This design was run with a modified .lib file in place of the original IHP SG13G2 PDK's. Gate delays, capacitances and power were changed (see the excerpt below), so these are not the results of the original IHP SG13G2. The PDK's .lef, .gds and wire RC files are unchanged.

<file path="config.mk">
export PLATFORM = ihp-sg13g2
export DESIGN_NAME = hs_reader
export DESIGN_NICKNAME = d
export VERILOG_FILES = /design/src/rtl/hs_reader.sv
export SDC_FILE = /design/constraint.sdc
export NUM_CORES = 1
export LEC_CHECK = 0
export BUFFER_PORTS_ARGS = -buffer_cell sg13g2_buf_2
export CORE_MARGIN = 20
export CORE_UTILIZATION = 51
export CTS_CLUSTER_DIAMETER = 150
export DETAILED_ROUTE_END_ITERATION = 8
export LIB_FILES = /design/modified/sg13g2_stdcell_typ_1p20V_25C.lib
export MAX_ROUTING_LAYER = Metal4
export PLACE_DENSITY_LB_ADDON = 0.2
export SETUP_SLACK_MARGIN = 0.15
export SLEW_MARGIN = 15
export SYNTH_ARGS = -nofsm -noshare
export SYNTH_HDL_FRONTEND = slang
export SYNTH_SLANG_ARGS = --single-unit
export TNS_END_PERCENT = 30
</file>
<file path="constraint.sdc">
create_clock -name clk -period 1.5 [get_ports clk]
set_clock_uncertainty 0.2 [all_clocks]
set_input_delay 0.3 -clock clk [delete_from_list [all_inputs] [get_ports clk]]
set_output_delay 0.3 -clock clk [all_outputs]
set_load 0.01 [all_outputs]
</file>
<file path="src/rtl/hs_reader.sv">
// Consumer side of the writer's four-phase req/ack handshake. Captured words go
// through a small FIFO and leave on a valid/ready port; a wrapping counter tallies captures.
module hs_reader #(
  parameter  int DEPTH = 4,
  localparam int AW    = $clog2(DEPTH)
) (
  input  logic          clk,
  input  logic          reset,
  input  logic [7:0]    q,
  input  logic          req,
  output logic          ack,
  output logic [7:0]    dout,
  output logic          dvalid,
  input  logic          dready,
  output logic [AW:0]   level,
  output logic [15:0]   count
);
  typedef enum logic [1:0] {R_IDLE, R_ACK, R_CAPT, R_REL} state_t;

  localparam logic [AW:0] LVL_FULL = (AW+1)'(DEPTH);

  state_t        r_state;
  logic          r_ack;
  logic [7:0]    r_mem [DEPTH];
  logic [AW-1:0] r_wptr, r_rptr;
  logic [AW:0]   r_level;
  logic [15:0]   r_count;

  logic w_push, w_pop, w_nempty;

  assign w_nempty = (r_level != '0);
  assign w_push   = (r_state == R_CAPT);
  assign w_pop    = w_nempty && dready;

  // Space is only checked before acking; one word in flight means the push never overflows.
  always_ff @(posedge clk or posedge reset) begin
    if (reset) begin
      r_state <= R_IDLE;
      r_ack   <= 1'b0;
    end else begin
      case (r_state)
        R_IDLE: if (req && (r_level < LVL_FULL)) begin
          r_state <= R_ACK;
          r_ack   <= 1'b1;
        end
        R_ACK:  r_state <= R_CAPT;
        R_CAPT: r_state <= R_REL;
        R_REL:  if (!req) begin
          r_state <= R_IDLE;
          r_ack   <= 1'b0;
        end
        default: begin
          r_state <= R_IDLE;
          r_ack   <= 1'b0;
        end
      endcase
    end
  end

  always_ff @(posedge clk or posedge reset) begin
    if (reset) begin
      r_wptr  <= '0;
      r_rptr  <= '0;
      r_level <= '0;
      r_count <= '0;
    end else begin
      if (w_push) begin
        r_wptr  <= r_wptr + 1'b1;
        r_count <= r_count + 16'd1;
      end
      if (w_pop) r_rptr <= r_rptr + 1'b1;
      case ({w_push, w_pop})
        2'b10:   r_level <= r_level + 1'b1;
        2'b01:   r_level <= r_level - 1'b1;
        default: r_level <= r_level;
      endcase
    end
  end

  // Storage needs no reset: the head is masked to zero while empty.
  always_ff @(posedge clk) begin
    if (w_push) r_mem[r_wptr] <= q;
  end

  assign ack    = r_ack;
  assign dvalid = w_nempty;
  assign dout   = w_nempty ? r_mem[r_rptr] : 8'h00;
  assign level  = r_level;
  assign count  = r_count;
endmodule

</file>
<file path="ihp-sg13g2_excerpts/config.mk">
# From ihp-sg13g2/config.mk (excerpt)
# The design's config.mk overrides what is set with ?=.
export DONT_USE_CELLS += \
sg13g2_lgcp_1 \
sg13g2_sighold \
sg13g2_slgcp_1 \
sg13g2_dfrbp_2
export IO_PLACER_V ?= Metal2
export IO_PLACER_H ?= Metal3
export MIN_ROUTING_LAYER    ?= Metal2
export MAX_ROUTING_LAYER    ?= Metal5
</file>
<file path="ihp-sg13g2_excerpts/tech.lef">
# From ihp-sg13g2/lef/sg13g2_tech.lef (excerpt)
LAYER Metal2
  TYPE ROUTING ;
  DIRECTION VERTICAL ;
  PITCH 0.48 ;
  WIDTH 0.20 ;
END Metal2
LAYER Metal3
  TYPE ROUTING ;
  DIRECTION HORIZONTAL ;
  PITCH 0.42 ;
  WIDTH 0.20 ;
END Metal3
LAYER Metal4
  TYPE ROUTING ;
  DIRECTION VERTICAL ;
  PITCH 0.48 ;
  WIDTH 0.20 ;
END Metal4
LAYER Metal5
  TYPE ROUTING ;
  DIRECTION HORIZONTAL ;
  PITCH 0.42 ;
  WIDTH 0.20 ;
END Metal5
# From ihp-sg13g2/lef/sg13g2_stdcell.lef (excerpt)
SITE CoreSite
  CLASS CORE ;
  SIZE 0.48 BY 3.78 ;
END CoreSite
</file>
<file path="ihp-sg13g2_excerpts/setRC.tcl">
# From ihp-sg13g2/setRC.tcl (excerpt)
# kohm/um and pF/um, for estimates until the routed wires are extracted.
set_layer_rc -layer Metal2 -resistance 2.53519E-03 -capacitance 1.69121E-04
set_layer_rc -layer Metal3 -resistance 1.54329E-03 -capacitance 1.82832E-04
set_layer_rc -layer Metal4 -resistance 6.31424E-04 -capacitance 1.66454E-04
set_layer_rc -layer Metal5 -resistance 6.84051E-04 -capacitance 8.57431E-05
set_wire_rc -signal -resistance 2.07259E-03 -capacitance 1.73072E-04
set_wire_rc -clock -resistance 2.48603E-03 -capacitance 1.44812E-04
</file>
<file path="ihp-sg13g2_excerpts/modified/cells.lib">
/* modified .lib: these are not the original PDK's values */
/* Excerpt of the modified library that the flow read. It holds, for a selection of cell families,
   the type with the most instances after synthesis (run 1). It also covers part of the worst setup
   path after synthesis (run 1). Some of that path's arcs have their delay table, with only the
   index points near the path's slews and loads. Of an arc's conditions, only those that set its
   delay on the path are kept. Further tables are examples, with their first few index points only.
   Other cells, attributes and tables are omitted. */
/* /design/modified/sg13g2_stdcell_typ_1p20V_25C.lib (modified) */
library (sg13g2_stdcell_typ_1p20V_25C) {
  delay_model : table_lookup;
  capacitive_load_unit (1,pf);
  leakage_power_unit : "1pW";
  time_unit : "1ns";
  voltage_unit : "1V";
  input_threshold_pct_fall : 50;
  input_threshold_pct_rise : 50;
  nom_voltage : 1.2;
  output_threshold_pct_fall : 50;
  output_threshold_pct_rise : 50;
  slew_lower_threshold_pct_fall : 20;
  slew_lower_threshold_pct_rise : 20;
  slew_upper_threshold_pct_fall : 80;
  slew_upper_threshold_pct_rise : 80;
  power_lut_template (POWER_7x7ds1) {
    variable_1 : input_transition_time;
    variable_2 : total_output_net_capacitance;
  }
  lu_table_template (TIMING_DELAY_7x7ds1) {
    variable_1 : input_net_transition;
    variable_2 : total_output_net_capacitance;
  }
  power_lut_template (passive_POWER_7x1ds1) {
    variable_1 : input_transition_time;
  }
  cell (sg13g2_a21oi_1) {
    area : 9.072;
    cell_leakage_power : 115.622;
    pin (Y) {
      direction : "output";
      function : "!((A1*A2)+B1)";
      timing () {
        related_pin : "A1";
        timing_sense : negative_unate;
        timing_type : combinational;
        cell_rise (TIMING_DELAY_7x7ds1) {
          index_1 ("0.0186, 0.0966, 0.174");
          index_2 ("0.001, 0.0234");
          values ( \
            "0.0586378, 0.223379", \
            "0.0908097, 0.263952", \
            "0.108421, 0.298065" \
          );
        }
      }
    }
    pin (A1) {
      direction : "input";
      capacitance : 0.00265225;
      rise_capacitance : 0.00262761;
      fall_capacitance : 0.00267689;
    }
    pin (A2) {
      direction : "input";
      capacitance : 0.00268355;
      rise_capacitance : 0.00272432;
      fall_capacitance : 0.00264278;
    }
    pin (B1) {
      direction : "input";
      capacitance : 0.0025329;
      rise_capacitance : 0.00259494;
      fall_capacitance : 0.00247086;
    }
  }
  cell (sg13g2_and4_1) {
    area : 14.5152;
    cell_leakage_power : 161.024;
    pin (X) {
      direction : "output";
      function : "(A*B*C*D)";
      timing () {
        related_pin : "A";
        timing_sense : positive_unate;
        timing_type : combinational;
        cell_rise (TIMING_DELAY_7x7ds1) {
          index_1 ("0.0186, 0.0966");
          index_2 ("0.001, 0.0234");
          values ( \
            "0.113783, 0.19665", \
            "0.14386, 0.227413" \
          );
        }
      }
    }
    pin (A) {
      direction : "input";
      capacitance : 0.00227498;
      rise_capacitance : 0.00226214;
      fall_capacitance : 0.00228781;
    }
    pin (B) {
      direction : "input";
      capacitance : 0.00239596;
      rise_capacitance : 0.00242905;
      fall_capacitance : 0.00236286;
    }
    pin (C) {
      direction : "input";
      capacitance : 0.00239154;
      rise_capacitance : 0.00243357;
      fall_capacitance : 0.00234951;
    }
    pin (D) {
      direction : "input";
      capacitance : 0.00239918;
      rise_capacitance : 0.00245028;
      fall_capacitance : 0.00234808;
    }
  }
  cell (sg13g2_buf_2) {
    area : 9.072;
    cell_leakage_power : 101.665;
    pin (X) {
      direction : "output";
      function : "A";
      timing () {
        related_pin : "A";
        timing_sense : positive_unate;
        timing_type : combinational;
        cell_rise (TIMING_DELAY_7x7ds1) {
          index_1 ("0.0186, 0.0966, 0.174");
          index_2 ("0.001, 0.0468, 0.078");
          values ( \
            "0.0897093, 0.201923, 0.271947", \
            "0.149613, 0.263557, 0.333504", \
            "0.188373, 0.304686, 0.374741" \
          );
        }
      }
    }
    pin (A) {
      direction : "input";
      capacitance : 0.00264545;
      rise_capacitance : 0.00268963;
      fall_capacitance : 0.00260128;
    }
  }
  cell (sg13g2_dfrbpq_1) {
    area : 48.9888;
    cell_leakage_power : 290.994;
    pin (Q) {
      direction : "output";
      function : "IQ";
      timing () {
        related_pin : "CLK";
        timing_sense : non_unate;
        timing_type : rising_edge;
        cell_rise (TIMING_DELAY_7x7ds1) {
          index_1 ("0.0186, 0.0966");
          index_2 ("0.001, 0.0234, 0.039");
          values ( \
            "0.157875, 0.223772, 0.267521", \
            "0.195822, 0.262299, 0.306165" \
          );
        }
      }
    }
    pin (CLK) {
      direction : "input";
      capacitance : 0.00265889;
      rise_capacitance : 0.00285058;
      fall_capacitance : 0.00243526;
      internal_power () {
        rise_power (passive_POWER_7x1ds1) {
          index_1 ("0.0186, 0.0966, 0.174");
          values ( \
            "0.017233, 0.0166304, 0.0166716" \
          );
        }
      }
    }
    pin (D) {
      direction : "input";
      capacitance : 0.00136284;
      rise_capacitance : 0.00135315;
      fall_capacitance : 0.00137253;
    }
    pin (RESET_B) {
      direction : "input";
      capacitance : 0.00488319;
      rise_capacitance : 0.00489273;
      fall_capacitance : 0.00487524;
    }
    ff (IQ,IQN) {
      clear : "RESET_B'";
      clocked_on : "CLK";
      next_state : "D";
    }
  }
  cell (sg13g2_inv_1) {
    area : 5.4432;
    cell_leakage_power : 35.9118;
    pin (Y) {
      direction : "output";
      function : "!(A)";
      timing () {
        related_pin : "A";
        timing_sense : negative_unate;
        timing_type : combinational;
        cell_rise (TIMING_DELAY_7x7ds1) {
          index_1 ("0.0186, 0.0966");
          index_2 ("0.001, 0.0234");
          values ( \
            "0.0232381, 0.0959335", \
            "0.0450117, 0.143938" \
          );
        }
      }
    }
    pin (A) {
      direction : "input";
      capacitance : 0.00206456;
      rise_capacitance : 0.00210182;
      fall_capacitance : 0.00202731;
    }
  }
  cell (sg13g2_mux2_1) {
    area : 18.144;
    cell_leakage_power : 165.047;
    pin (X) {
      direction : "output";
      function : "(!S*A0)+(S*A1)";
      timing () {
        related_pin : "A0";
        timing_sense : positive_unate;
        timing_type : combinational;
        cell_rise (TIMING_DELAY_7x7ds1) {
          index_1 ("0.0186, 0.0966, 0.174");
          index_2 ("0.001, 0.0234, 0.039");
          values ( \
            "0.131419, 0.248891, 0.322731", \
            "0.190493, 0.30852, 0.38252", \
            "0.230693, 0.350205, 0.424443" \
          );
        }
      }
      internal_power () {
        related_pin : "S";
        rise_power (POWER_7x7ds1) {
          index_1 ("0.0186, 0.0966");
          index_2 ("0.001, 0.0234, 0.039");
          values ( \
            "0.0107106, 0.0111597, 0.0111921", \
            "0.0106028, 0.0110291, 0.0110981" \
          );
        }
      }
    }
    pin (A0) {
      direction : "input";
      capacitance : 0.00280836;
      rise_capacitance : 0.00285124;
      fall_capacitance : 0.00276546;
    }
    pin (A1) {
      direction : "input";
      capacitance : 0.00291346;
      rise_capacitance : 0.00295617;
      fall_capacitance : 0.00287074;
    }
    pin (S) {
      direction : "input";
      capacitance : 0.00510081;
      rise_capacitance : 0.00514756;
      fall_capacitance : 0.00505407;
    }
  }
  cell (sg13g2_nand2_1) {
    area : 7.2576;
    cell_leakage_power : 53.6221;
    pin (Y) {
      direction : "output";
      function : "!(A*B)";
    }
    pin (A) {
      direction : "input";
      capacitance : 0.00288593;
      rise_capacitance : 0.00292764;
      fall_capacitance : 0.00284422;
    }
    pin (B) {
      direction : "input";
      capacitance : 0.00297812;
      rise_capacitance : 0.00309603;
      fall_capacitance : 0.0028602;
    }
  }
  cell (sg13g2_nand4_1) {
    area : 10.8864;
    pin (Y) {
      direction : "output";
      function : "!(A*B*C*D)";
      timing () {
        related_pin : "D";
        timing_sense : negative_unate;
        timing_type : combinational;
        cell_fall (TIMING_DELAY_7x7ds1) {
          index_1 ("0.174, 0.3294, 0.6408");
          index_2 ("0.001, 0.0234");
          values ( \
            "0.203665, 0.504632", \
            "0.245509, 0.569964", \
            "0.302091, 0.680027" \
          );
        }
      }
    }
    pin (A) {
      direction : "input";
      capacitance : 0.00287103;
      rise_capacitance : 0.00290247;
      fall_capacitance : 0.00283958;
    }
    pin (B) {
      direction : "input";
      capacitance : 0.00301034;
      rise_capacitance : 0.00310698;
      fall_capacitance : 0.00291369;
    }
    pin (C) {
      direction : "input";
      capacitance : 0.00302907;
      rise_capacitance : 0.00313842;
      fall_capacitance : 0.00291972;
    }
    pin (D) {
      direction : "input";
      capacitance : 0.00299934;
      rise_capacitance : 0.00312127;
      fall_capacitance : 0.00287742;
    }
  }
  cell (sg13g2_nor2b_1) {
    area : 9.072;
    cell_leakage_power : 89.878;
    pin (Y) {
      direction : "output";
      function : "!(A+!B_N)";
    }
    pin (A) {
      direction : "input";
      capacitance : 0.00242649;
      rise_capacitance : 0.00248783;
      fall_capacitance : 0.00236515;
    }
    pin (B_N) {
      direction : "input";
      capacitance : 0.00188072;
      rise_capacitance : 0.00190579;
      fall_capacitance : 0.00185566;
    }
  }
  cell (sg13g2_nor4_2) {
    area : 21.7728;
    pin (Y) {
      direction : "output";
      function : "!(A+B+C+D)";
      timing () {
        related_pin : "D";
        timing_sense : negative_unate;
        timing_type : combinational;
        cell_rise (TIMING_DELAY_7x7ds1) {
          index_1 ("0.0966, 0.174, 0.3294");
          index_2 ("0.001, 0.0468");
          values ( \
            "0.102979, 0.434982", \
            "0.124248, 0.467475", \
            "0.153997, 0.535964" \
          );
        }
      }
    }
    pin (A) {
      direction : "input";
      capacitance : 0.00477987;
      rise_capacitance : 0.00472465;
      fall_capacitance : 0.00483508;
    }
    pin (B) {
      direction : "input";
      capacitance : 0.00474524;
      rise_capacitance : 0.00473084;
      fall_capacitance : 0.00475963;
    }
    pin (C) {
      direction : "input";
      capacitance : 0.00470781;
      rise_capacitance : 0.00473112;
      fall_capacitance : 0.0046845;
    }
    pin (D) {
      direction : "input";
      capacitance : 0.0045932;
      rise_capacitance : 0.0047465;
      fall_capacitance : 0.00443989;
    }
  }
  cell (sg13g2_o21ai_1) {
    area : 9.072;
    cell_leakage_power : 116.509;
    pin (Y) {
      direction : "output";
      function : "!((A1+A2)*B1)";
      timing () {
        related_pin : "A1";
        timing_sense : negative_unate;
        timing_type : combinational;
        cell_rise (TIMING_DELAY_7x7ds1) {
          index_1 ("0.0186, 0.0966, 0.174");
          index_2 ("0.001, 0.0234, 0.039");
          values ( \
            "0.104273, 0.348858, 0.516335", \
            "0.148743, 0.39941, 0.567328", \
            "0.177659, 0.442673, 0.611206" \
          );
        }
      }
    }
    pin (A1) {
      direction : "input";
      capacitance : 0.00279839;
      rise_capacitance : 0.00287527;
      fall_capacitance : 0.0027215;
    }
    pin (A2) {
      direction : "input";
      capacitance : 0.0027727;
      rise_capacitance : 0.00292786;
      fall_capacitance : 0.00261754;
    }
    pin (B1) {
      direction : "input";
      capacitance : 0.00266399;
      rise_capacitance : 0.00273868;
      fall_capacitance : 0.0025893;
    }
  }
  cell (sg13g2_or2_1) {
    area : 9.072;
    cell_leakage_power : 94.2139;
    pin (X) {
      direction : "output";
      function : "(A+B)";
      timing () {
        related_pin : "A";
        timing_sense : positive_unate;
        timing_type : combinational;
        cell_rise (TIMING_DELAY_7x7ds1) {
          index_1 ("0.0186, 0.0966");
          index_2 ("0.001, 0.0234, 0.039");
          values ( \
            "0.081168, 0.176171, 0.238715", \
            "0.134684, 0.23044, 0.29306" \
          );
        }
      }
    }
    pin (A) {
      direction : "input";
      capacitance : 0.00192563;
      rise_capacitance : 0.00191825;
      fall_capacitance : 0.00193299;
    }
    pin (B) {
      direction : "input";
      capacitance : 0.00179175;
      rise_capacitance : 0.00183219;
      fall_capacitance : 0.00175131;
    }
  }
  cell (sg13g2_tiehi) {
    area : 7.2576;
    cell_leakage_power : 29.6137;
    pin (L_HI) {
      direction : "output";
      function : "1";
    }
  }
  cell (sg13g2_xnor2_1) {
    area : 14.5152;
    cell_leakage_power : 208.401;
    pin (Y) {
      direction : "output";
      function : "!(A^B)";
      timing () {
        related_pin : "B";
        timing_sense : positive_unate;
        timing_type : combinational;
        when : "A";
        cell_fall (TIMING_DELAY_7x7ds1) {
          index_1 ("0.0966, 0.174");
          index_2 ("0.001, 0.0234");
          values ( \
            "0.145541, 0.276669", \
            "0.174647, 0.307395" \
          );
        }
      }
      internal_power () {
        related_pin : "B";
        rise_power (POWER_7x7ds1) {
          index_1 ("0.0186, 0.0966");
          index_2 ("0.001, 0.0234, 0.039");
          values ( \
            "0.0120115, 0.0119616, 0.0116891", \
            "0.0115024, 0.0117404, 0.0116826" \
          );
        }
      }
    }
    pin (A) {
      direction : "input";
      capacitance : 0.00404769;
      rise_capacitance : 0.00407159;
      fall_capacitance : 0.00402379;
    }
    pin (B) {
      direction : "input";
      capacitance : 0.00366358;
      rise_capacitance : 0.00367892;
      fall_capacitance : 0.00364825;
    }
  }
}
</file>
# results with the modified .lib
Word level (Yosys, flattened, before mapping)
Memory sizes are Yosys's and may differ from the RTL's.
Index checks and enable logic that the tools add are counted.
{"block": "word_totals", "regBits": 26, "ramBits": 32, "input_bits": 12, "out_inout_bits": 29, "word_cells": 38, "n_memories": 1}
{"block": "classes", "addsub": 5, "n_lt_le_gt_ge": 1, "n_eq_ne": 7, "n_mux": 10, "reduce_logical": 8}
{"name": "r_mem", "words": 4, "word_bits": 8, "rd": 1, "rd_ports_with_merged_regs": 0, "wr": 1, "line_no": "24", "rtl": "logic [7:0] r_mem [DEPTH];"}
{"operator": "$add A16 B1 Y16 const B", "n": 1}
{"operator": "$mux W8", "n": 1}
{"operator": "$pmux W2 S4", "n": 1}
{"operator": "$eq A2 B2 Y1 const B", "n": 3}
{"operator": "$pmux W3 S2", "n": 1}
{"operator": "$add A2 B1 Y2 const B", "n": 2}
{"operator": "$eq A2 B1 Y1 const B", "n": 2}
{"operator": "$mux W1", "n": 4}
{"operator": "$mux W2", "n": 2}
{"operator": "$ne A2 B2 Y1 const B", "n": 2}
{"operator": "$reduce_bool A2 Y1", "n": 2}
{"operator": "$add A3 B1 Y3 const B", "n": 1}
{"operator": "$lt A3 B3 Y1 const B", "n": 1}
{"operator": "$reduce_and A3 Y1", "n": 1}
{"operator": "$reduce_bool A3 Y1", "n": 1}
{"operator": "$sub A3 B1 Y3 const B", "n": 1}
{"operator": "$logic_and A1 B1 Y1", "n": 2}
{"operator": "$logic_not A2 Y1", "n": 1}
{"operator": "$pmux W1 S2", "n": 1}
{"operator": "$reduce_and A2 Y1", "n": 1}

Depth between registers and ports, before layout
Gate-level depths: netlist (run 1).
{"block": "depth", "depth_word": 4, "depth_mapped": 5, "mapped_depth_nobuf": 4}

Worst setup path before layout (run 1)
No wires, ideal clock.
{"block": "synth_timing", "path_type": "register to register", "from": "register r_state[1]", "to": "register r_count[10], in the netlist count[10]", "setup_time_ps": 131, "arrival_time_ps": 1253, "required_ps": 1169, "slack_ps": -83, "stages_incl_launch_ff": 5, "n_path_buf": 0, "synth_period_minus_slack_ps": 1583, "cell_sequence": "dfrbpq_1 -> nand3b_1 -> nor4_2 -> nand4_1 -> xnor2_1"}
{"block": "synth_between", "elab_chain_len": 1}
{"item": "start, declared", "line_no": "22", "rtl": "state_t r_state;"}
{"item": "start signal, assigned", "line_no": "38", "rtl": "r_state <= R_IDLE;"}
{"item": "start signal, assigned", "line_no": "43", "rtl": "r_state <= R_ACK;"}
{"item": "start signal, assigned", "line_no": "46", "rtl": "R_ACK: r_state <= R_CAPT;"}
{"item": "$eq A2 B2 Y1", "line_no": "32", "rtl": "assign w_push = (r_state == R_CAPT);"}
{"item": "end signal, assigned", "line_no": "69", "rtl": "r_count <= r_count + 16'd1;"}
{"item": "end, declared", "line_no": "27", "rtl": "logic [15:0] r_count;"}
Every way passes these cells.
A chain may end at the register's enable or synchronous reset.

Final worst setup path (run 1)
{"block": "layout_timing", "from": "register r_rptr[0]", "to": "output port dout[2]"}
{"block": "layout_between", "elab_chain_len": 2}
{"item": "start, declared", "line_no": "25", "rtl": "logic [AW-1:0] r_wptr, r_rptr;"}
{"item": "start signal, assigned", "line_no": "71", "rtl": "if (w_pop) r_rptr <= r_rptr + 1'b1;"}
{"item": "$mem_v2 Z4 W8"}
{"item": "$mux W8", "line_no": "87", "rtl": "assign dout = w_nempty ? r_mem[r_rptr] : 8'h00;"}
{"item": "end, declared", "line_no": "12", "rtl": "output logic [7:0] dout,"}
Every way passes these cells.

The excerpt's cells in the synthesized netlist (run 1)
{"lib_cell": "dfrbpq_1", "n": 58, "area_um2": 2841.4}
{"lib_cell": "mux2_1", "n": 33, "area_um2": 598.8}
{"lib_cell": "xnor2_1", "n": 21, "area_um2": 304.8}
{"lib_cell": "nor2b_1", "n": 11, "area_um2": 99.8}
{"lib_cell": "nand2_1", "n": 8, "area_um2": 58.1}
{"lib_cell": "inv_1", "n": 7, "area_um2": 38.1}
{"lib_cell": "buf_2", "n": 5, "area_um2": 45.4}
{"lib_cell": "nand4_1", "n": 4, "area_um2": 43.5}
{"lib_cell": "a21oi_1", "n": 3, "area_um2": 27.2}
{"lib_cell": "and4_1", "n": 2, "area_um2": 29.0}
{"lib_cell": "nor4_2", "n": 1, "area_um2": 21.8}
{"lib_cell": "o21ai_1", "n": 1, "area_um2": 9.1}
{"lib_cell": "or2_1", "n": 1, "area_um2": 9.1}
{"lib_cell": "tiehi", "n": 1, "area_um2": 7.3}
{"lib_cell": "other types (11)", "n": 33, "area_um2": 549.8}
{"lib_cell": "all cells", "n": 189, "area_um2": 4683.0}

Worst setup path after synthesis (run 1), arc by arc
No wires, ideal clock.
{"block": "synth_path_start", "path_type": "register to register", "launch_clock_arrival_ns": 0.0000}
{"lib_cell": "dfrbpq_1", "arc": "CLK to Q", "edges": "rise to rise", "input_slew_ns": 0.0000, "fanout": 6, "output_load_pF": 0.0186, "arc_delay_ns": 0.2004}
{"lib_cell": "nand3b_1", "arc": "C to Y", "edges": "rise to fall", "input_slew_ns": 0.0854, "fanout": 4, "output_load_pF": 0.0122, "arc_delay_ns": 0.2447}
{"lib_cell": "nor4_2", "arc": "D to Y", "edges": "fall to rise", "input_slew_ns": 0.2082, "fanout": 9, "output_load_pF": 0.0286, "arc_delay_ns": 0.3427}
{"lib_cell": "nand4_1", "arc": "D to Y", "edges": "rise to fall", "input_slew_ns": 0.3676, "fanout": 1, "output_load_pF": 0.0036, "arc_delay_ns": 0.2916}
{"lib_cell": "xnor2_1", "arc": "B to Y", "edges": "fall to fall", "input_slew_ns": 0.1646, "fanout": 1, "output_load_pF": 0.0014, "arc_delay_ns": 0.1733}
{"block": "synth_path_end", "arrival_time_ns": 1.2527, "required_ns": 1.1695, "slack_ns": -0.0832}

# results with the modified .lib
==> flow_summary.json, run 1 <==
{
  "outcome": "finished, violations left",
  "violations": "max-fanout violations, negative setup slack",
  "crit_arrival_ns": 1.58,
  "setup_violations": 67,
  "drc": 0,
  "max-slew-margin-rel": 0.877,
  "end_kind": "primary output",
  "layout-area-overhead-vs-synth_pct": 48.9,
  "internal-power_mw": 7.91,
  "cp.required_ns": 1.00,
  "coreArea_mm2": 0.00867,
  "timing.final.ws_setup_ns": -0.577,
  "drive_gt1_frac": 0.371,
  "finalSetupTns_ns": -12.39,
  "drt-total-wl_um": 8730,
  "num_vias": 1836,
  "crit_fanout": 6,
  "post-route-util": 0.804,
  "netlist.area_leader.share": 0.607,
  "wl_metal4_um": 87,
  "pre_cts_ws_ns": -0.0973,
  "avgSynthCellArea_um2": 24.8,
  "reg2reg_from": "r_state[0]$_DFFE_PP0P_",
  "p_sw_mw": 1.59,
  "tap_cells": 0,
  "post-route-min-period_ns": 2.08,
  "h-tree-depth": 4,
  "synth_area_leaders": "dfrbpq_1 (61%), mux2_1 (13%), mux4_1 (6.5%)",
  "power_density_mw_per_mm2": 1360,
  "finalCritPeriodShare": 1.38,
  "crit_family": "multiplexers",
  "final_max_slew_viol_count": 0,
  "hold_viol": 0,
  "switching_share": 0.168,
  "drv_fanout": 1,
  "ys_seq_area_frac": 0.607,
  "syn_inst": 189,
  "cts-root-buf": "buf_4",
  "slowest_stage": "mux4_1",
  "pwr-share-clk": 0.174,
  "crit_chain": "buf_16 -> mux4_1 -> nor2b_1 -> buf_2",
  "dp_hpwl_um": 5520,
  "overflow": 0,
  "drtAntennaViolNets": 0,
  "grt_max_degree": 17,
  "pwr-share-seq": 0.522,
  "insertion_delay_ns": 0.58,
  "clock_path_buffers": 2,
  "fin_hold_ws_ns": 0.0119,
  "antenna_cells": 0,
  "grt_pass1_wl_um": 12500,
  "hold_depth": 5,
  "hold_path_end": "level[2]$_DFFE_PP0P_",
  "start_kind": "flop",
  "max_stage_delay_ns": 0.39,
  "wl_metal2_um": 4970,
  "wl_per_cell_um": 25.3,
  "die_h_um": 136,
  "max_freq_mhz": 482,
  "dpl_cell_area_mm2": 0.00563,
  "maxCapViolations": 0,
  "cts_made_buffers": 17,
  "path_buf_inv": 2,
  "chipWidth_um": 136,
  "grt_pass1_vias": 1941,
  "antenna_found_initial": 0,
  "io_buffers": 40,
  "fin_nets": 344,
  "synth_warnings": 1,
  "place_congestion": 0.601,
  "combPwrFrac": 0.305,
  "layout_commonest_cell": "buf_8",
  "reg2regPathDepth": 8,
  "cts_tree": "built",
  "start_util": 0.540,
  "clock_sinks": 58,
  "synthesis.area_mm2": 0.00468,
  "clk_pin_slew_ns": 0.06,
  "worstHoldStart": "dready",
  "synth_cell_type_count": 25,
  "synth-seq-cells": 58,
  "boundaryPins": 41,
  "first_pass_iters": 4,
  "metal3WireLength_um": 3660,
  "power.leakage_nw": 104,
  "worst_pin_slew_ns": 0.309,
  "criticalPathCategory": "flop to primary output",
  "r2r-end": "r_mem[1][1]$_DFFE_PP_",
  "grtUsageTotal": 0.0895,
  "ir_drop_uv": 11900,
  "die_area_mm2": 0.0184,
  "rsz0062_at_grt": "true",
  "postLayoutCellArea_mm2": 0.00697,
  "routed_via_density": 5.32,
  "rows": 24,
  "reg2reg_slack_ns": -0.24,
  "final_cell_mix": "buf_8 (53), dfrbpq_1 (39), buf_2 (37)",
  "synth_top_area_cell": "dfrbpq_1",
  "drt_iter0_drc": 122,
  "holdCritPathClass": "input pin to flop"
}
-- layout make-up --
type / instances / area [um2]
clock buffer: 23 / 446
clock inverter: 9 / 49.0
fill: 294 / 1690
inverter: 7 / 39.9
multi-input combinational: 117 / 1820
sequential: 58 / 2880
tie: 32 / 232
timing repair buffer: 99 / 1510
-- per-stage QoR --
stage | cells | total power [mW]
final | 345 | 9.50
after global routing | 345 | 9.81
after CTS | 338 | 9.30
after detailed placement | 284 | 7.12
after global placement | 284 | 7.09
after floorplan | 220 | 6.27
-- how the worst max path moves through the flow --
stage	slack, ns	cells after the start	to	startpoint
2_1_floorplan	-0.08	4	count[15]$_DFFE_PP0P_	r_state[0]$_DFFE_PP0P_
5_1_grt	-0.67	4	dout[2]	r_rptr[0]$_DFFE_PP0P_
3_3_place_gp	-0.06	5	count[15]$_DFFE_PP0P_	r_state[0]$_DFFE_PP0P_
3_5_place_dp	-0.1	5	count[10]$_DFFE_PP0P_	count[6]$_DFFE_PP0P_
4_1_cts	-0.61	4	dout[2]	r_rptr[0]$_DFFE_PP0P_
6_report	-0.58	4	dout[2]	r_rptr[0]$_DFFE_PP0P_
-- tightest hold or removal path: cells and delay by family --
family | cells | cell delay [ns]
buf+inv | 2 | 0.23
simple gates | 2 | 0.13
compound gates | 1 | 0.10
-- cells by family (layout without fill, tap and decap cells) --
group,after synthesis,in the layout,share of synthesized area
other,1,32,0.00155
flip-flops,58,58,0.607
AO/OA/AOI/OAI,5,5,0.0105
XOR/XNOR,23,23,0.0713
multiplexers,41,41,0.193
AND/OR/NAND/NOR,48,48,0.0976
buffers and inverters,13,138,0.0194
-- Yosys cell counts --
library cell	instances
a21o_1	1
a21oi_1	3
and2_1	2
and3_1	1
and4_1	2
buf_1	1
buf_2	5
dfrbpq_1	58
inv_1	7
mux2_1	33
mux4_1	8
nand2_1	8
nand2b_1	1
nand3_1	5
nand3b_1	2
nand4_1	4
nor2_1	3
nor2b_1	11
nor3_1	7
nor4_2	1
o21ai_1	1
or2_1	1
tiehi	1
xnor2_1	21
xor2_1	2
-- timing repair --
item | CTS | global route
gates resized for setup | 47 | 27
hold buffers | 11 | 0
setup buffers | 11 | 8
endpoints found under the setup margin | 77 | 84
endpoints found under the hold margin | 43 | 0
pin swaps | 8 | 14
-- flip-flops by register name, indices dropped and copies added, names as in the netlist --
| name | flops |
|---|---|
| r_rptr | 2 |
| r_state | 2 |
| level | 3 |
| r_wptr | 2 |
| ack | 1 |
| count | 16 |
| r_mem | 32 |
-- power by group through the flow --
stage	combinational [mW]	clock [mW]	sequential, mW
after CTS	2.70	1.65	4.95
after floorplan	1.34	0	4.93
final	2.90	1.65	4.96
after global routing	3.07	1.74	4.99
after detailed placement	2.17	0	4.95
after global placement	2.15	0	4.94
-- routing by layer --
metal / vias to the layer above / share of wire / GRT usage
Metal1: 994 / - / -
Metal2: 828 / 0.57 / 0.164
Metal3: 14 / 0.42 / 0.101
Metal4: 0 / 0.010 / 0
Metal5: - / 0 / -
Power figures use the tool's default switching activity.
==> inputs of run 2 (changes only) <==
Settings changed: PLACE_DENSITY set to 0.8, PLACE_DENSITY_LB_ADDON 0.2 to unset, SLEW_MARGIN 15 to 5.
# results with the modified .lib
==> run 2 against run 1 <==
Effect of this change:
- the flow still finishes with violations (max-fanout violations, negative setup slack)
- worst hold slack better by 0.12 ns
- setup slack lost 0.054 ns
- critical path depth unchanged
- sequential power about the same
- via count grew 8.4%
- flip-flop and latch count did not move
- sequential share of layout area grew 0.40 points
- register-to-register slack is essentially flat
- largest cell class unchanged
- highest routed layer unchanged
==> flow_summary.json, run 2 (same netlist as run 1, synthesis figures left out) <==
{
  "outcome": "finished, violations left",
  "violations": "max-fanout violations, negative setup slack",
  "layout_commonest_cell": "buf_8",
  "overflow": 0,
  "grt_max_degree": 17,
  "wl_metal4_um": 459,
  "timing.final.ws_setup_ns": -0.631,
  "h-tree-depth": 4,
  "die_h_um": 136,
  "setup_violations": 40,
  "metal3WireLength_um": 3840,
  "cts-root-buf": "buf_4",
  "grtUsageTotal": 0.0966,
  "clock_sinks": 58,
  "hold_viol": 0,
  "antenna_cells": 0,
  "finalCritPeriodShare": 1.42,
  "first_pass_iters": 4,
  "drv_fanout": 1,
  "io_buffers": 40,
  "drtAntennaViolNets": 0,
  "drc": 0,
  "dp_hpwl_um": 5610,
  "cts_made_buffers": 17,
  "grt_pass1_vias": 2035,
  "post-route-min-period_ns": 2.13,
  "layout-area-overhead-vs-synth_pct": 47.6,
  "place_congestion": 0.603,
  "tap_cells": 0,
  "drive_gt1_frac": 0.378,
  "finalPower_mw": 9.50,
  "max_stage_delay_ns": 0.41,
  "chipWidth_um": 136,
  "wl_per_cell_um": 29.6,
  "cts_tree": "built",
  "nFillCells": 270,
  "criticalPathCategory": "flop to primary output",
  "clk_pin_slew_ns": 0.06,
  "max-slew-margin-rel": 0.880,
  "grt_pass1_wl_um": 13300,
  "insertion_delay_ns": 0.57,
  "cp.required_ns": 1.00,
  "holdCritPathClass": "flop to flop",
  "clock_path_buffers": 2,
  "crit_fanout": 5,
  "boundaryPins": 41,
  "drt-total-wl_um": 10200,
  "largest_register_ffs": 32,
  "final_max_slew_viol_count": 0,
  "crit_arrival_ns": 1.63,
  "wl_metal2_um": 5900,
  "rows": 24,
  "drt_iter0_drc": 132,
  "slowest_stage": "mux4_1",
  "power_density_mw_per_mm2": 1370,
  "start_kind": "flop",
  "end_kind": "primary output",
  "final_cell_mix": "buf_8 (50), dfrbpq_1 (37), buf_2 (36)",
  "max_freq_mhz": 469,
  "power.leakage_nw": 107,
  "fin_hold_ws_ns": 0.129,
  "antenna_found_initial": 0,
  "num_vias": 1990,
  "maxCapViolations": 0,
  "fin_nets": 344,
  "crit_chain": "buf_8 -> mux4_1 -> nor2b_2 -> buf_2",
  "start_util": 0.540,
  "die_area_mm2": 0.0184,
  "post-route-util": 0.798,
  "worst_pin_slew_ns": 0.302,
  "routed_via_density": 5.78,
  "top_register": "r_mem",
  "coreArea_mm2": 0.00867,
  "ir_drop_uv": 7700,
  "rsz0062_at_grt": "true"
}
[run 2: routing by layer]
| metal | part of all wire | track usage |
|---|---|---|
| Metal2 | 0.58 | 0.180 |
| Metal3 | 0.38 | 0.103 |
| Metal4 | 0.045 | 0.00493 |
| Metal5 | 0 | - |
[run 2: cell type report]
cell class                 instances  area [um2]  area share
tie                               32         232      0.0336
multi-input combinational        117        1830       0.264
inverter                           7        43.5     0.00630
clock inverter                     8        43.5     0.00630
timing repair buffer              99        1440       0.209
sequential                        58        2880       0.417
clock buffer                      23         446      0.0646
[run 2: metrics by stage]
stage | TNS, ns | instance area [um2] | worst slack, ns | cells
2_1_floorplan | -0.151 | 4940 | -0.0802 | 220
3_3_place_gp | -0.790 | 5580 | -0.0534 | 285
3_5_place_dp | -1.37 | 5580 | -0.100 | 285
4_1_cts | -6.35 | 6620 | -0.611 | 337
5_1_grt | -10.83 | 6910 | -0.728 | 344
6_report | -7.72 | 6910 | -0.631 | 344
[run 2: timing repair]
action,in CTS,in global routing
endpoints found under the setup margin,74,80
pin swaps,12,17
setup buffers,10,7
gates resized for setup,41,35
endpoints found under the hold margin,41,0
hold buffers,11,0
[run 2: worst max-delay path, delay by kind of cell (launching register included)]
| kind | cells | cell delay [ns] |
|---|---|---|
| simple gates | 1 | 0.13 |
| mux | 1 | 0.41 |
| buf+inv | 2 | 0.30 |
| flops | 1 | 0.23 |
[run 2: power breakdown]
| part | internal [mW] | switching (mW) |
|---|---|---|
| clock | 1.18 | 0.483 |
| combinational | 1.98 | 0.881 |
| sequential | 4.69 | 0.303 |
[run 2: path summary, 6_finish.rpt]
check / start / end / slack (ns) / cells past startpoint
max: r_rptr[0]$_DFFE_PP0P_ / dout[4] / -0.63 / 4
min: count[13]$_DFFE_PP0P_ / count[13]$_DFFE_PP0P_ / 0.13 / 1
max reg2reg: r_state[0]$_DFFE_PP0P_ / count[12]$_DFFE_PP0P_ / -0.25 / 5
min reg2reg: count[13]$_DFFE_PP0P_ / count[13]$_DFFE_PP0P_ / 0.13 / 1
max in group asynchronous: reset / count[7]$_DFFE_PP0P_ / 0.21 / 4
min in group asynchronous: reset / count[6]$_DFFE_PP0P_ / 0.57 / 3
==> inputs of run 3 (changes only) <==
==> constraint.sdc (replaced) <==
create_clock -name clk -period 1.5 [get_ports clk]
set_clock_uncertainty 0.2 [all_clocks]
set_input_delay 0.225 -clock clk [delete_from_list [all_inputs] [get_ports clk]]
set_output_delay 0.225 -clock clk [all_outputs]
set_load 0.01 [all_outputs]
# results with the modified .lib
==> run 3 against run 2 <==
Effect of this change:
- the run still ends with max-fanout violations, negative setup slack unresolved
- clock power about the same
- routed wire length increased by 0.76%
- flip-flop and latch count unchanged
==> flow_summary.json, run 3 (same netlist as run 1, synthesis figures left out) <==
{
  "holdCritPathClass": "flop to flop",
  "max-slew-margin-rel": 0.880,
  "placedCellCount": 281,
  "h-tree-depth": 4,
  "clock_sinks": 58,
  "die_h_um": 136,
  "overflow": 0,
  "finalSetupTns_ns": -6.16,
  "drc": 0,
  "power.leakage_nw": 107,
  "hold_viol": 0,
  "final_max_slew_viol_count": 0,
  "chipWidth_um": 136,
  "boundaryPins": 41,
  "io_buffers": 40,
  "multi_input_comb_area_mm2": 0.00183,
  "fin_cells": 343,
  "timing.final.ws_setup_ns": -0.557,
  "layout-area-overhead-vs-synth_pct": 47.7,
  "num_vias": 1954,
  "clock_path_buffers": 2,
  "outcome": "finished, violations left",
  "dp_hpwl_um": 5690,
  "rsz0062_at_grt": "true",
  "nFillCells": 276,
  "place_congestion": 0.603,
  "seq_area_mm2": 0.00288,
  "drtAntennaViolNets": 0,
  "final_cell_mix": "buf_8 (51), dfrbpq_1 (39), buf_2 (37)",
  "layout_commonest_cell": "buf_8",
  "finalCritPeriodShare": 1.37,
  "drt_iter0_drc": 158,
  "grtUsageTotal": 0.0987,
  "cts_made_buffers": 17,
  "rows": 24,
  "grt_pass1_wl_um": 13700,
  "finalPower_mw": 9.57,
  "worst_pin_slew_ns": 0.302,
  "die_area_mm2": 0.0184,
  "fin_nets": 343,
  "power_density_mw_per_mm2": 1380,
  "criticalPathCategory": "flop to primary output",
  "coreArea_mm2": 0.00867,
  "maxCapViolations": 0,
  "antenna_found_initial": 0,
  "cp.required_ns": 1.07,
  "drv_fanout": 1,
  "crit_fanout": 5,
  "top_register": "r_mem",
  "largest_register_ffs": 32,
  "post-route-min-period_ns": 2.06,
  "grt_pass1_vias": 1930,
  "wl_per_cell_um": 30.0,
  "routed_via_density": 5.70,
  "tap_cells": 0,
  "grt_max_degree": 17,
  "postLayoutCellArea_mm2": 0.00691,
  "violations": "max-fanout violations, negative setup slack",
  "cts_tree": "built",
  "clk_pin_slew_ns": 0.07,
  "start_kind": "flop",
  "end_kind": "primary output",
  "insertion_delay_ns": 0.57,
  "fin_hold_ws_ns": 0.147,
  "first_pass_iters": 4,
  "cts-root-buf": "buf_4",
  "crit_arrival_ns": 1.63,
  "pre_cts_ws_ns": -0.156,
  "drive_gt1_frac": 0.376,
  "drt-total-wl_um": 10300,
  "start_util": 0.540,
  "setup_violations": 30,
  "dpl_cell_area_mm2": 0.00560,
  "max_freq_mhz": 486,
  "ir_drop_uv": 11500,
  "post-route-util": 0.798,
  "antenna_cells": 0
}
==> run 3: final cells by class <==
class	instances	share of cell area
Timing Repair Buffer	98	0.209
Clock inverter	8	0.00630
Inverter	7	0.00630
Tie cell	32	0.0336
Clock buffer	23	0.0645
Sequential cell	58	0.416
Multi-Input combinational cell	117	0.264
==> run 3: layer usage <==
metal / up-vias / track usage / wire length [um] / part of all wire
Metal5: - / - / 0 / 0
Metal4: 0 / 0.00156 / 353 / 0.034
Metal3: 54 / 0.0978 / 3800 / 0.37
Metal2: 919 / 0.197 / 6120 / 0.60
Metal1: 981 / - / - / -
==> run 3: what timing repair did <==
item                                   4_1_cts  5_1_grt
setup endpoints to repair                   77       82
endpoints found under the hold margin       43        0
pin swaps                                   11       12
setup buffers                               15        5
hold buffers                                11        0
resized for setup                           44       31
==> run 3: path summary, 6_finish.rpt <==
check                      cells past startpoint  slack, ns                     to                   from
hold / removal                                 1       0.15  count[14]$_DFFE_PP0P_  count[14]$_DFFE_PP0P_
hold reg to reg                                1       0.15  count[14]$_DFFE_PP0P_  count[14]$_DFFE_PP0P_
min in group asynchronous                      3       0.55   level[1]$_DFFE_PP0P_                  reset
setup / recovery                               4      -0.56                dout[4]  r_rptr[0]$_DFFE_PP0P_
setup reg to reg                               5      -0.24  count[15]$_DFFE_PP0P_   count[5]$_DFFE_PP0P_
max in group asynchronous                      5       0.16  count[15]$_DFFE_PP0P_                  reset
==> run 3: worst max-delay path, cell delays in order, from the launching register on <==
cell and delay, ns:
dfrbpq_2 0.23, buf_8 0.17, mux4_1 0.40, nor2b_2 0.12
buf_2 0.14
==> run 3: report_power, final <==
part           total [mW]  internal, mW  switching, mW
Sequential           4.99          4.68          0.306
Combinational        2.91          2.00          0.910
Clock                1.67          1.18          0.491
